### src/rtl/core_mem_arb_pkg.sv
// core_mem_arbiter shared types: FSM states and requester IDs.
// Imported by the arbiter top and its round-robin picker.
package core_mem_arb_pkg;

  typedef enum logic [1:0] {
    ARB_IDLE = 2'd0,
    ARB_BUS  = 2'd1,
    ARB_RESP = 2'd2
  } arb_state_t;

  typedef enum logic {
    PORT_INSTR = 1'b0,
    PORT_DATA  = 1'b1
  } arb_port_t;

endpackage

### src/rtl/rr_arbiter2.sv
// 2-way round-robin picker; bit 0 = instr, bit 1 = data.
// Purely combinational, one-hot (or zero) grant.
module rr_arbiter2
  import core_mem_arb_pkg::*;
(
  input  logic [1:0] req,
  input  arb_port_t  last_grant,
  output logic [1:0] gnt
);

  always_comb begin
    gnt = 2'b00;
    unique case (1'b1)
      (req == 2'b11):
        gnt = (last_grant == PORT_INSTR) ? 2'b10 : 2'b01;
      (req == 2'b01): gnt = 2'b01;
      (req == 2'b10): gnt = 2'b10;
      default:        gnt = 2'b00;
    endcase
  end

endmodule

### src/rtl/core_mem_arbiter.sv
// Shares one Wishbone port between instr/data OBI requesters.
// Define ARB_TIMEOUT_EN to enable the bus-wait timeout.
module core_mem_arbiter
  import core_mem_arb_pkg::*;
#(
  parameter int ADDR_WIDTH     = 32,
  parameter int DATA_WIDTH     = 32,
  parameter int TIMEOUT_CYCLES = 256
) (
  input  logic                    clk_core,
  input  logic                    rst_core,
  input  logic                    instr_req_i,
  input  logic                    instr_we_i,
  input  logic [ADDR_WIDTH-1:0]   instr_addr_i,
  input  logic [DATA_WIDTH-1:0]   instr_wdata_i,
  input  logic [DATA_WIDTH/8-1:0] instr_be_i,
  output logic                    instr_gnt_o,
  output logic                    instr_rvalid_o,
  output logic                    instr_err_o,
  output logic [DATA_WIDTH-1:0]   instr_rdata_o,
  input  logic                    data_req_i,
  input  logic                    data_we_i,
  input  logic [ADDR_WIDTH-1:0]   data_addr_i,
  input  logic [DATA_WIDTH-1:0]   data_wdata_i,
  input  logic [DATA_WIDTH/8-1:0] data_be_i,
  output logic                    data_gnt_o,
  output logic                    data_rvalid_o,
  output logic                    data_err_o,
  output logic [DATA_WIDTH-1:0]   data_rdata_o,
  output logic                    core_cyc,
  output logic                    core_stb,
  output logic                    core_we,
  output logic [DATA_WIDTH/8-1:0] core_wstrb,
  output logic [ADDR_WIDTH-1:0]   core_addr,
  output logic [DATA_WIDTH-1:0]   core_data_out,
  input  logic [DATA_WIDTH-1:0]   core_data_in,
  input  logic                    core_ack
);

  localparam int BW = DATA_WIDTH / 8;

  if (TIMEOUT_CYCLES < 1) begin : g_to_chk
    $error("TIMEOUT_CYCLES must be >= 1");
  end

  arb_state_t            state;
  arb_port_t             owner;
  arb_port_t             last_grant;
  logic [1:0]            req;
  logic [1:0]            arb_gnt;
  logic [1:0]            gnt;
  logic                  pick_d;
  logic [ADDR_WIDTH-1:0] addr_q;
  logic [DATA_WIDTH-1:0] wdata_q;
  logic [DATA_WIDTH-1:0] rdata_i_q;
  logic [DATA_WIDTH-1:0] rdata_d_q;
  logic [DATA_WIDTH-1:0] rsp;
  logic [BW-1:0]         be_q;
  logic                  we_q;
  logic                  cyc_q;
  logic                  rv_i_q;
  logic                  rv_d_q;

  assign req = {data_req_i, instr_req_i};

  rr_arbiter2 u_rr (
    .req        (req),
    .last_grant (last_grant),
    .gnt        (arb_gnt)
  );

  // Grants only exist while idle; nothing else reaches gnt.
  assign gnt    = (state == ARB_IDLE) ? arb_gnt : 2'b00;
  assign pick_d = gnt[1];

  assign instr_gnt_o = gnt[0];
  assign data_gnt_o  = gnt[1];

  assign rsp = we_q ? '0 : core_data_in;

`ifdef ARB_TIMEOUT_EN
  localparam int CW = $clog2(TIMEOUT_CYCLES + 1);
  localparam logic [CW-1:0] TO_LIM = CW'(TIMEOUT_CYCLES);

  logic [CW-1:0] cnt;
  logic [CW-1:0] cnt_nxt;
  logic          err_q;

  assign cnt_nxt = cnt + CW'(1);
`endif

  always_ff @(posedge clk_core) begin
    if (rst_core) begin
      state      <= ARB_IDLE;
      owner      <= PORT_INSTR;
      last_grant <= PORT_INSTR;
      addr_q     <= '0;
      wdata_q    <= '0;
      be_q       <= '0;
      we_q       <= 1'b0;
      cyc_q      <= 1'b0;
      rv_i_q     <= 1'b0;
      rv_d_q     <= 1'b0;
      rdata_i_q  <= '0;
      rdata_d_q  <= '0;
`ifdef ARB_TIMEOUT_EN
      cnt        <= '0;
      err_q      <= 1'b0;
`endif
    end else begin
      unique case (state)
        ARB_IDLE: begin
          if (|gnt) begin
            owner      <= pick_d ? PORT_DATA : PORT_INSTR;
            last_grant <= pick_d ? PORT_DATA : PORT_INSTR;
            addr_q     <= pick_d ? data_addr_i  : instr_addr_i;
            wdata_q    <= pick_d ? data_wdata_i : instr_wdata_i;
            be_q       <= pick_d ? data_be_i    : instr_be_i;
            we_q       <= pick_d ? data_we_i    : instr_we_i;
            cyc_q      <= 1'b1;
            state      <= ARB_BUS;
`ifdef ARB_TIMEOUT_EN
            cnt        <= '0;
`endif
          end
        end
        ARB_BUS: begin
          if (core_ack) begin
            cyc_q <= 1'b0;
            state <= ARB_RESP;
            if (owner == PORT_DATA) begin
              rdata_d_q <= rsp;
              rv_d_q    <= 1'b1;
            end else begin
              rdata_i_q <= rsp;
              rv_i_q    <= 1'b1;
            end
`ifdef ARB_TIMEOUT_EN
            err_q <= 1'b0;
          end else if (cnt_nxt == TO_LIM) begin
            // Abandon the cycle; a later ack lands outside BUS.
            cyc_q <= 1'b0;
            state <= ARB_RESP;
            err_q <= 1'b1;
            if (owner == PORT_DATA) begin
              rdata_d_q <= '0;
              rv_d_q    <= 1'b1;
            end else begin
              rdata_i_q <= '0;
              rv_i_q    <= 1'b1;
            end
          end else begin
            cnt <= cnt_nxt;
`endif
          end
        end
        ARB_RESP: begin
          rv_i_q <= 1'b0;
          rv_d_q <= 1'b0;
          state  <= ARB_IDLE;
`ifdef ARB_TIMEOUT_EN
          err_q  <= 1'b0;
`endif
        end
        default: state <= ARB_IDLE;
      endcase
    end
  end

  assign core_cyc      = cyc_q;
  assign core_stb      = cyc_q;
  assign core_we       = we_q;
  assign core_wstrb    = be_q;
  assign core_addr     = addr_q;
  assign core_data_out = wdata_q;

  assign instr_rvalid_o = rv_i_q;
  assign data_rvalid_o  = rv_d_q;
  assign instr_rdata_o  = rdata_i_q;
  assign data_rdata_o   = rdata_d_q;

`ifdef ARB_TIMEOUT_EN
  assign instr_err_o = rv_i_q & err_q;
  assign data_err_o  = rv_d_q & err_q;
`else
  assign instr_err_o = 1'b0;
  assign data_err_o  = 1'b0;
`endif

endmodule

### config.mk
export PLATFORM = ihp-sg13g2
export DESIGN_NAME = core_mem_arbiter
export DESIGN_NICKNAME = d
export VERILOG_FILES = /design/src/rtl/core_mem_arb_pkg.sv /design/src/rtl/rr_arbiter2.sv /design/src/rtl/core_mem_arbiter.sv
export SDC_FILE = /design/constraint.sdc
export NUM_CORES = 1
export LEC_CHECK = 0
export ABC_AREA = 1
export BUFFER_PORTS_ARGS = -buffer_cell sg13g2_buf_2
export CAP_MARGIN = 20
export CORE_UTILIZATION = 52
export DETAILED_ROUTE_END_ITERATION = 12
export PLACE_DENSITY = 0.83
export REMOVE_ABC_BUFFERS = 1
export SYNTH_ARGS = -nofsm -noshare
export SYNTH_HDL_FRONTEND = slang
export SYNTH_HIERARCHICAL = 1
export SYNTH_SLANG_ARGS = --single-unit
### constraint.sdc
create_clock -name clk_core -period 1.2 [get_ports clk_core]
set_clock_uncertainty 0.1 [all_clocks]
set_input_delay 0.24 -clock clk_core [delete_from_list [all_inputs] [get_ports clk_core]]
set_output_delay 0.24 -clock clk_core [all_outputs]
set_load 0.03 [all_outputs]
**Word-level counts from Yosys, hierarchy flattened**

Index checks and enable logic that the tools add are counted.

- Equal/unequal tests: 9
- Multiplexer cells: 21
- Bitwise logic cells: 1
- Reductions and logical operators: 11

Operators by type and width:

| kind | count |
|---|---|
| 32-bit two-way mux | 3 |
| 3-bit AND reduction | 5 |
| 1-bit two-way mux | 8 |
| 2-bit two-way mux | 4 |
| 2-bit equality test, second input constant | 3 |
| 2-bit inequality test, second input constant | 3 |
| 1-bit case mux with 2 select lines | 3 |
| 2-bit case mux with 3 select lines | 1 |
| 2-bit by 1-bit equality test with 1-bit output, second input constant | 2 |
| 4-bit two-way mux | 1 |
| 2-bit case mux with 2 select lines | 1 |
| 2-bit AND reduction | 2 |
| 2-bit nonzero test | 2 |
| 2-bit logical NOT | 1 |
| 2-bit by 1-bit inequality test with 1-bit output, second input constant | 1 |
| 2-bit OR reduction | 1 |
| 1-bit inverter | 1 |

- Bits in registers: 139
- Bits of input ports: 175
- Output and inout port bits: 141
- Word-level logic and storage cells: 53

**Longest topological paths before layout**

Gate-level depths: netlist of run 1.

- Depth after elaboration: 6
- Depth in mapped cells: 11
- Depth with buffers taken out: 8

**Cells and area by module**

The synthesis of run 1 kept the hierarchy.

Modules (own cells, without submodules):

| module | instances | cells each | area an instance (sq um) | sequential area each (sq um) |
|---|---|---|---|---|
| core_mem_arbiter | 1 | 1006 | 14375.5 | 6809.4 |
| rr_arbiter2 | 1 | 5 | 58.1 | 0.0 |

**Worst setup path after synthesis of run 1**

No wires, ideal clock.

- Path type: input -> register
- From: input data_req_i
- To: register wdata_q[18] (netlist: core_data_out[18])
- Setup time: 0.120 ns
- Arrival: 0.854 ns
- Required time: 0.980 ns
- Slack: 0.126 ns
- Cell stages on the path: 11
- Path buffers: 3
- Cells stage by stage: inv_4 nand2_2 nand2_2 o21ai_1 buf_4 inv_8 buf_8 buf_8 nand2_2 nor2b_1 nor2_1

- Cells in the longest elaborated chain, start to end: 5
- Elaborated cells on any way between the ends: 8
- Those cells by class: eq/ne (3); mux (3); reduce/logical (2)

RTL lines:

| what | RTL line | text |
|---|---|---|
| start: declaration | core_mem_arbiter.sv:21 | `input logic data_req_i,` |
| 2-bit equality test, or another cell as far along | rr_arbiter2.sv:17 | `(req == 2'b10): gnt = 2'b10;` |
| 2-bit case mux with 3 select lines (*) | rr_arbiter2.sv:13 | `unique case (1'b1)` |
| via arb_gnt[0] | core_mem_arbiter.sv:50 | `logic [1:0] arb_gnt;` |
| 2-bit two-way mux (*) | core_mem_arbiter.sv:73 | `assign gnt = (state == ARB_IDLE) ? arb_gnt : 2'b00;` |
| 2-bit OR reduction (*) | core_mem_arbiter.sv:113 | `if (\|gnt) begin` |
| 2-bit AND reduction (no line) (*) | - |  |
| end signal: assignment | core_mem_arbiter.sv:117 | `wdata_q <= pick_d ? data_wdata_i : instr_wdata_i;` |
| end: declaration | core_mem_arbiter.sv:54 | `logic [DATA_WIDTH-1:0] wdata_q;` |

The timed path passes the listed nets; every way through them passes the cells marked *.
A chain may end at the register's enable or synchronous reset.

**Worst setup path in the final report of run 1**

- From: register last_grant
- To: register wdata_q[3] (netlist: core_data_out[3])

- Cells in the longest elaborated chain, start to end: 5
- Elaborated cells on any way between the ends: 6
- Those cells by class: mux (4); reduce/logical (2)

RTL lines:

| what | RTL line | text |
|---|---|---|
| start: declaration | core_mem_arbiter.sv:48 | `arb_port_t last_grant;` |
| start signal: assignment | core_mem_arbiter.sv:115 | `last_grant <= pick_d ? PORT_DATA : PORT_INSTR;` |
| 2-bit two-way mux (*) | rr_arbiter2.sv:15 | `gnt = (last_grant == PORT_INSTR) ? 2'b10 : 2'b01;` |
| 2-bit case mux with 3 select lines (*) | rr_arbiter2.sv:13 |  |
| via arb_gnt[1] | core_mem_arbiter.sv:50 |  |
| 2-bit two-way mux (*) | core_mem_arbiter.sv:73 |  |
| 2-bit OR reduction | core_mem_arbiter.sv:113 |  |
| 2-bit AND reduction (no line) | - |  |

Marked as above.

==> results of run 1 <==
==> worst paths after layout <==
path / cells after the start / end / from / slack, ps
max: 11 / core_data_out[3] / last_grant / -100
min: 4 / core_addr[4] / data_addr_i[4] / 30
max reg2reg: 11 / core_data_out[3] / last_grant / -100
min reg2reg: 2 / data_rvalid_o / data_rvalid_o / 210
==> worst max-delay path, stage by stage, from the launching register on <==
cell and delay [ps]:
dfrbpq_2 200, a21oi_2 90, nand2_2 120, buf_1 110, buf_8 80, buf_8 80, buf_8 80, buf_2 80
nand2_1 40, nand2_1 60, nor2b_1 80, nor2_1 50
==> Yosys cell counts <==
| master | instances |
|---|---|
| and2_1 | 1 |
| nand4_1 | 2 |
| nor2_1 | 132 |
| inv_8 | 2 |
| buf_8 | 18 |
| tielo | 1 |
| o21ai_1 | 3 |
| inv_2 | 1 |
| inv_1 | 4 |
| nand2b_1 | 69 |
| nor2b_1 | 72 |
| inv_4 | 2 |
| nand3b_1 | 1 |
| tiehi | 1 |
| a21oi_2 | 1 |
| nand2_2 | 18 |
| nor2_2 | 63 |
| a21oi_1 | 5 |
| buf_4 | 13 |
| buf_16 | 7 |
| dfrbpq_1 | 139 |
| buf_2 | 17 |
| buf_1 | 11 |
| nand3_1 | 1 |
| nand2_1 | 427 |
==> where the power goes <==
group	total [mW]	internal, mW	switching, mW
combinational	3.36	1.59	1.76
clock	5.76	3.98	1.78
sequential	7.01	6.84	0.165
total	16.1	12.4	3.71
==> repair_timing <==
action / in CTS / in global routing
gates cloned: 0 / 0
setup buffers: 7 / 21
hold endpoints to repair: 16 / 2
pin swaps: 4 / 26
hold buffers: 10 / 2
endpoints found under the setup margin: 8 / 123
resized for setup: 17 / 196
==> final cells by class <==
type | count | area [sq um]
Sequential cell | 139 | 6810
Multi-Input combinational cell | 795 | 6740
Timing Repair Buffer | 482 | 5960
Fill cell | 960 | 4780
Clock buffer | 49 | 1500
Tie cell | 141 | 1020
Inverter | 9 | 111
Clock inverter | 11 | 59.9
==> state kept, by name (all words and copies together), names as in the netlist <==
register,flops
core_cyc,1
core_we,1
data_rvalid_o,1
state,2
last_grant,1
core_addr,32
data_rdata_o,32
instr_rvalid_o,1
core_data_out,32
instr_rdata_o,32
core_wstrb,4
==> placed cells by master (no fill, tap or decap) <==
cell type / instances
nor2b_2: 7
tielo: 2
nand3b_1: 1
nor2_2: 73
inv_2: 1
o21ai_1: 3
nand2_2: 107
inv_16: 1
inv_1: 15
a21oi_1: 5
nand2_1: 338
nand2b_1: 69
dfrbpq_1: 136
and2_2: 1
dlygate4sd3_1: 12
buf_8: 80
dfrbpq_2: 3
buf_4: 9
buf_16: 40
nand3_1: 1
nor2b_1: 65
buf_2: 335
a21oi_2: 1
nor2_1: 122
inv_8: 2
buf_1: 55
inv_4: 1
tiehi: 139
nand4_1: 2
==> per-stage QoR <==
step / std cells / area, sq um / setup TNS, ps / hold WS (ps) / utilization, %
2_1_floorplan: 1084 / 14300 / -153130 / 193 / -
3_3_place_gp: 1527 / 18700 / -1460 / 195 / 69.4
3_5_place_dp: 1527 / 18700 / -3700 / 202 / 69.4
4_1_cts: 1603 / 20600 / -334 / 0.776 / 76.3
5_1_grt: 1626 / 22200 / -12240 / -5.58 / 82.3
6_report: 1626 / 22200 / -3550 / 25.9 / 82.3
==> routing by layer <==
metal / vias to the layer above / share of wire, %
Metal1: 4233 / -
Metal2: 3778 / 52
Metal4: 2 / 3.9
Metal5: - / 0.017
Metal3: 284 / 44
==> kinds of logic (layout without fill, tap and decap cells) <==
logic type      Yosys count  in the layout  share of synthesized area (%)
flops                   139            139                           47.2
simple gates            786            786                           43.4
buf+inv                  75            551                           8.67
other cells               2            141                          0.101
compound gates            9              9                          0.603
==> results.json, run 1 <==
{
  "drv_fanout": 1,
  "top_usage_layer": "Metal2",
  "synth_area_leaders": "dfrbpq_1 47%, nand2_1 21%, nor2_1 6.6%, nor2_2 4.8%, nor2b_1 4.5%",
  "taps": 0,
  "wl_metal3_mm": 18.4,
  "drc": 0,
  "antenna_found_initial": 0,
  "outcome": "complete, but fails checks",
  "metal4_usage_pct": 0.0543,
  "crit_required_ps": 1350,
  "fin_crit_sh_pct": 108,
  "clockRootBuffer": "buf_8",
  "ys_seq_area_share_pct": 47.2,
  "htreeDepth": 5,
  "hp-class": "in2reg",
  "first_pass_iters": 4,
  "power_leakage_nw": 539,
  "grt_use_metal3_pct": 19.3,
  "slew_viol_final": 0,
  "drt-metal2-wl_mm": 22.1,
  "nNetsFinal": 1792,
  "grt_pass1_vias": 7950,
  "port_buffers": 313,
  "synthCells": 1011,
  "worst_pin_slew_ps": 247,
  "grt_pass1_wl_mm": 54.3,
  "dieArea_sq_um": 40600,
  "slew_headroom_pct": 90.2,
  "core-area_sq_um": 27000,
  "p_per_area_nw_per_um2": 726,
  "vdd_drop_max_mv": 20.9,
  "arrival_ps": 1450,
  "fin_crit_ps": 1300,
  "dr_total_vias": 8297,
  "overflow": 0,
  "worstSetupPathType": "reg2reg",
  "dieHeight_microns": 202,
  "place_ws_ps": -106,
  "cp-start-kind": "register",
  "violations": "fanout limit, setup timing",
  "ioPinCount": 316,
  "cts-buffers-inserted": 49,
  "final_hold_viol_count": 0,
  "cp_max_fo": 8,
  "routabilityCongestion": 0.616,
  "drt-initial-drc-count": 528,
  "wl_per_cell_microns": 25.9,
  "fmax_ghz": 0.770,
  "wl_metal4_mm": 1.63,
  "rsz0062_at_grt": "true",
  "grt.metal2_usage_pct": 27.9,
  "diodes": 0,
  "yosysWarnings": 4,
  "cts_tree": "done",
  "grt_max_degree": 17,
  "total_power_mw": 16.1,
  "rows": 43,
  "wirelength_mm": 42.1,
  "avgSynthCellArea_sq_um": 14.3,
  "end_kind": "register",
  "cts_buffer_depth": 3,
  "yosysTopAreaCell": "dfrbpq_1",
  "hpwl_mm": 28.5,
  "synth_top_area_share_pct": 47.2,
  "drv_cap": 0,
  "area_delta_synth_final_pct": 53.9,
  "vias_per_cell": 5.10,
  "setup_slack_ps": -99.5,
  "ys_types": 25,
  "drive_gt1_share_pct": 40.7,
  "fp.dieW_microns": 202,
  "insertion_delay_ps": 370,
  "clkSinkCount": 139,
  "ys_seq_elements": 139,
  "syn-cell-area_sq_um": 14400,
  "path_clk_slew_ps": 30,
  "antenna_left": 0,
  "initial_utilization_pct": 53.5,
  "setup_viol": 110,
  "grt_usage_pct": 11.6
}
Note: power is estimated with default switching activity, not from simulation.
==> run 2: changes to the inputs <==
Settings changed: CORE_MARGIN set to 20, CORE_UTILIZATION 52 to 51, PLACE_DENSITY 0.83 to 0.82, SLEW_MARGIN set to 20, SYNTH_HIERARCHICAL 1 to not set.
==> run 2 against run 1 <==
The flow still finishes with violations (fanout limit, setup timing). Core utilization decreased by 1.5 points. Critical path depth down 5. Via count grew 1.1%. Register-to-register slack barely moved. Synthesized cell count down 5.9%. Combinational power decreased by 18%. Clock-buffer cell count did not move. Wire length is 3.6% higher. Sequential cell count did not move. Sequential share of layout area grew 0.74 points. Sequential power fell by 1%. Largest cell class unchanged. Highest routed layer unchanged.
==> results.json, run 2 <==
{
  "outcome": "complete, but fails checks",
  "violations": "fanout limit, setup timing",
  "grt_pass1_vias": 8489,
  "drive_gt1_share_pct": 40.9,
  "initial_utilization_pct": 52.2,
  "yosysTopAreaCell": "dfrbpq_1",
  "antenna_found_initial": 0,
  "worstSetupPathType": "reg2out",
  "grt_usage_pct": 13.3,
  "core-area_sq_um": 26800,
  "port_buffers": 313,
  "vias_per_cell": 5.40,
  "drv_cap": 0,
  "synthCells": 951,
  "fin_crit_ps": 1360,
  "cts-buffers-inserted": 49,
  "vdd_drop_max_mv": 48.0,
  "ys_seq_elements": 139,
  "worst_pin_slew_ps": 260,
  "path_clk_slew_ps": 30,
  "nNetsFinal": 1718,
  "grt_max_degree": 17,
  "yosys-top-cells-count": "170 x nor2b_1, 143 x nand2_1, 139 x dfrbpq_1",
  "cp-start-kind": "register",
  "hpwl_mm": 30.1,
  "clkSinkCount": 139,
  "crit_required_ps": 860,
  "crit_slowest_cell": "dfrbpq_2",
  "diodes": 0,
  "cts_tree": "done",
  "tns_ps": -4420,
  "fmax_ghz": 0.737,
  "fin_crit_sh_pct": 113,
  "final_hold_viol_count": 0,
  "synth_area_leaders": "dfrbpq_1 49%, nor2b_1 11%, nand2_1 7.4%, nor3_2 7.0%, nor2_1 6.6%",
  "path_delay_family": "buffers and inverters",
  "setup.worst_path.start": "state[0]",
  "fin_util_pct": 80.8,
  "arrival_ps": 1020,
  "cp_max_fo": 2,
  "insertion_delay_ps": 360,
  "grt_pass1_wl_mm": 62.1,
  "end_kind": "output port",
  "crit_path_cell_trace": "nor3_2, nand2_2, buf_8, buf_16, inv_8, buf_16",
  "wirelength_mm": 43.6,
  "cp_num_buf_inv": 4,
  "yosysWarnings": 1,
  "routabilityCongestion": 0.631,
  "total_power_mw": 15.4,
  "power_leakage_nw": 539,
  "final_common_cell": "buf_2",
  "worst_path_most_repeated_cell": "buf_16",
  "synth_ff_type": "dfrbpq_1",
  "area_delta_synth_final_pct": 55.0,
  "layout_common_cells": "341 x buf_2, 162 x nor2b_1, 140 x nand2_1",
  "ys_types": 19,
  "avgSynthCellArea_sq_um": 14.7,
  "overflow": 0,
  "hp-class": "in2reg",
  "setup_slack_ps": -156,
  "cts_buffer_depth": 3,
  "ys_seq_area_share_pct": 48.6,
  "wl_per_cell_microns": 28.1,
  "dr_total_vias": 8385,
  "taps": 0,
  "synth_top_area_share_pct": 48.6,
  "drt-initial-drc-count": 632,
  "setup_viol": 100,
  "slowest_delay_ps": 190,
  "first_pass_iters": 5,
  "antenna_left": 0,
  "slew_viol_final": 0,
  "drc": 0,
  "drv_fanout": 1,
  "min_from": "instr_addr_i[14]",
  "syn-cell-area_sq_um": 14000,
  "htreeDepth": 5,
  "r2r-start": "state[1]",
  "dieHeight_microns": 206,
  "clockRootBuffer": "buf_8",
  "rsz0062_at_grt": "true",
  "dieArea_sq_um": 42300,
  "fp.dieW_microns": 206,
  "rows": 43,
  "p_per_area_nw_per_um2": 711,
  "synthMostInstantiatedCell": "nor2b_1",
  "slew_headroom_pct": 89.6,
  "ioPinCount": 316
}
run 2: changes by cell type after synthesis, moves of 7 or more:
| cell | before | now |
|---|---|---|
| buf_1 | 11 | 46 |
| a21oi_1 | 5 | 75 |
| nand2b_1 | 69 | 0 |
| buf_4 | 13 | 3 |
| nand3_1 | 1 | 71 |
| nand2_2 | 18 | 0 |
| nor2b_1 | 72 | 170 |
| inv_1 | 4 | 73 |
| nor3_2 | 0 | 60 |
| nor2_2 | 63 | 5 |
| nand2_1 | 427 | 143 |
| buf_16 | 7 | 0 |
run 2: tightest hold or removal path: cells and delay by family:
kind                   cells  cell delay [ps]
AND/OR/NAND/NOR            3              150
buffers and inverters      1               60
run 2: layer usage:
layer	up-vias	share of wire (%)	wire [microns]	track usage, %
Metal5	-	0.14	61	0
Metal2	3798	49	21200	32.7
Metal1	4151	-	-	-
Metal4	15	7.1	3100	1.14
Metal3	421	44	19200	20.7
run 2: power breakdown:
group	internal (mW)	total, mW	switching [mW]
Clock	3.98	5.73	1.75
Sequential	6.77	6.92	0.152
Combinational	1.24	2.77	1.53
Total	12.0	15.4	3.43
run 2: area by class of cell:
| class | instances | area [sq um] |
|---|---|---|
| sequential | 139 | 6810 |
| multi-input combinational | 659 | 6290 |
| timing repair buffer | 476 | 5490 |
| fill | 1005 | 5140 |
| clock buffer | 49 | 1500 |
| tie | 141 | 1020 |
| inverter | 77 | 515 |
| clock inverter | 11 | 59.9 |
run 2: what timing repair did:
action / 4_1_cts / 5_1_grt
pin swaps: 8 / 24
resized for setup: 146 / 48
hold buffers: 2 / 3
setup endpoints to repair: 106 / 136
endpoints found under the hold margin: 2 / 3
setup buffers: 17 / 3
run 2: final timing paths:
| path | end | slack [ps] | cells past startpoint |
|---|---|---|---|
| max reg2reg | instr_rdata_o[11] | -110 | 10 |
| min | core_addr[14] | 20 | 4 |
| min reg2reg | instr_rvalid_o | 210 | 2 |
| max | data_gnt_o | -160 | 6 |
run 2: cells by family after synthesis:
| kind of cell | after synthesis | synth area share, % |
|---|---|---|
| buffers and inverters | 151 | 8.87 |
| other | 2 | 0.104 |
| flip-flops | 139 | 48.6 |
| AND/OR/NAND/NOR | 581 | 37.3 |
| AO/OA/AOI/OAI | 78 | 5.06 |
run 2: per-stage QoR:
stage	worst slack, ps	cells	hold WS, ps	instance area, sq um
2_1_floorplan	-3660	1016	193	14200
6_report	-156	1552	20.7	21700
3_5_place_dp	-187	1472	207	18700
3_3_place_gp	-122	1471	197	18700
4_1_cts	-180	1548	1.56	21300
5_1_grt	-219	1552	4.39	21700
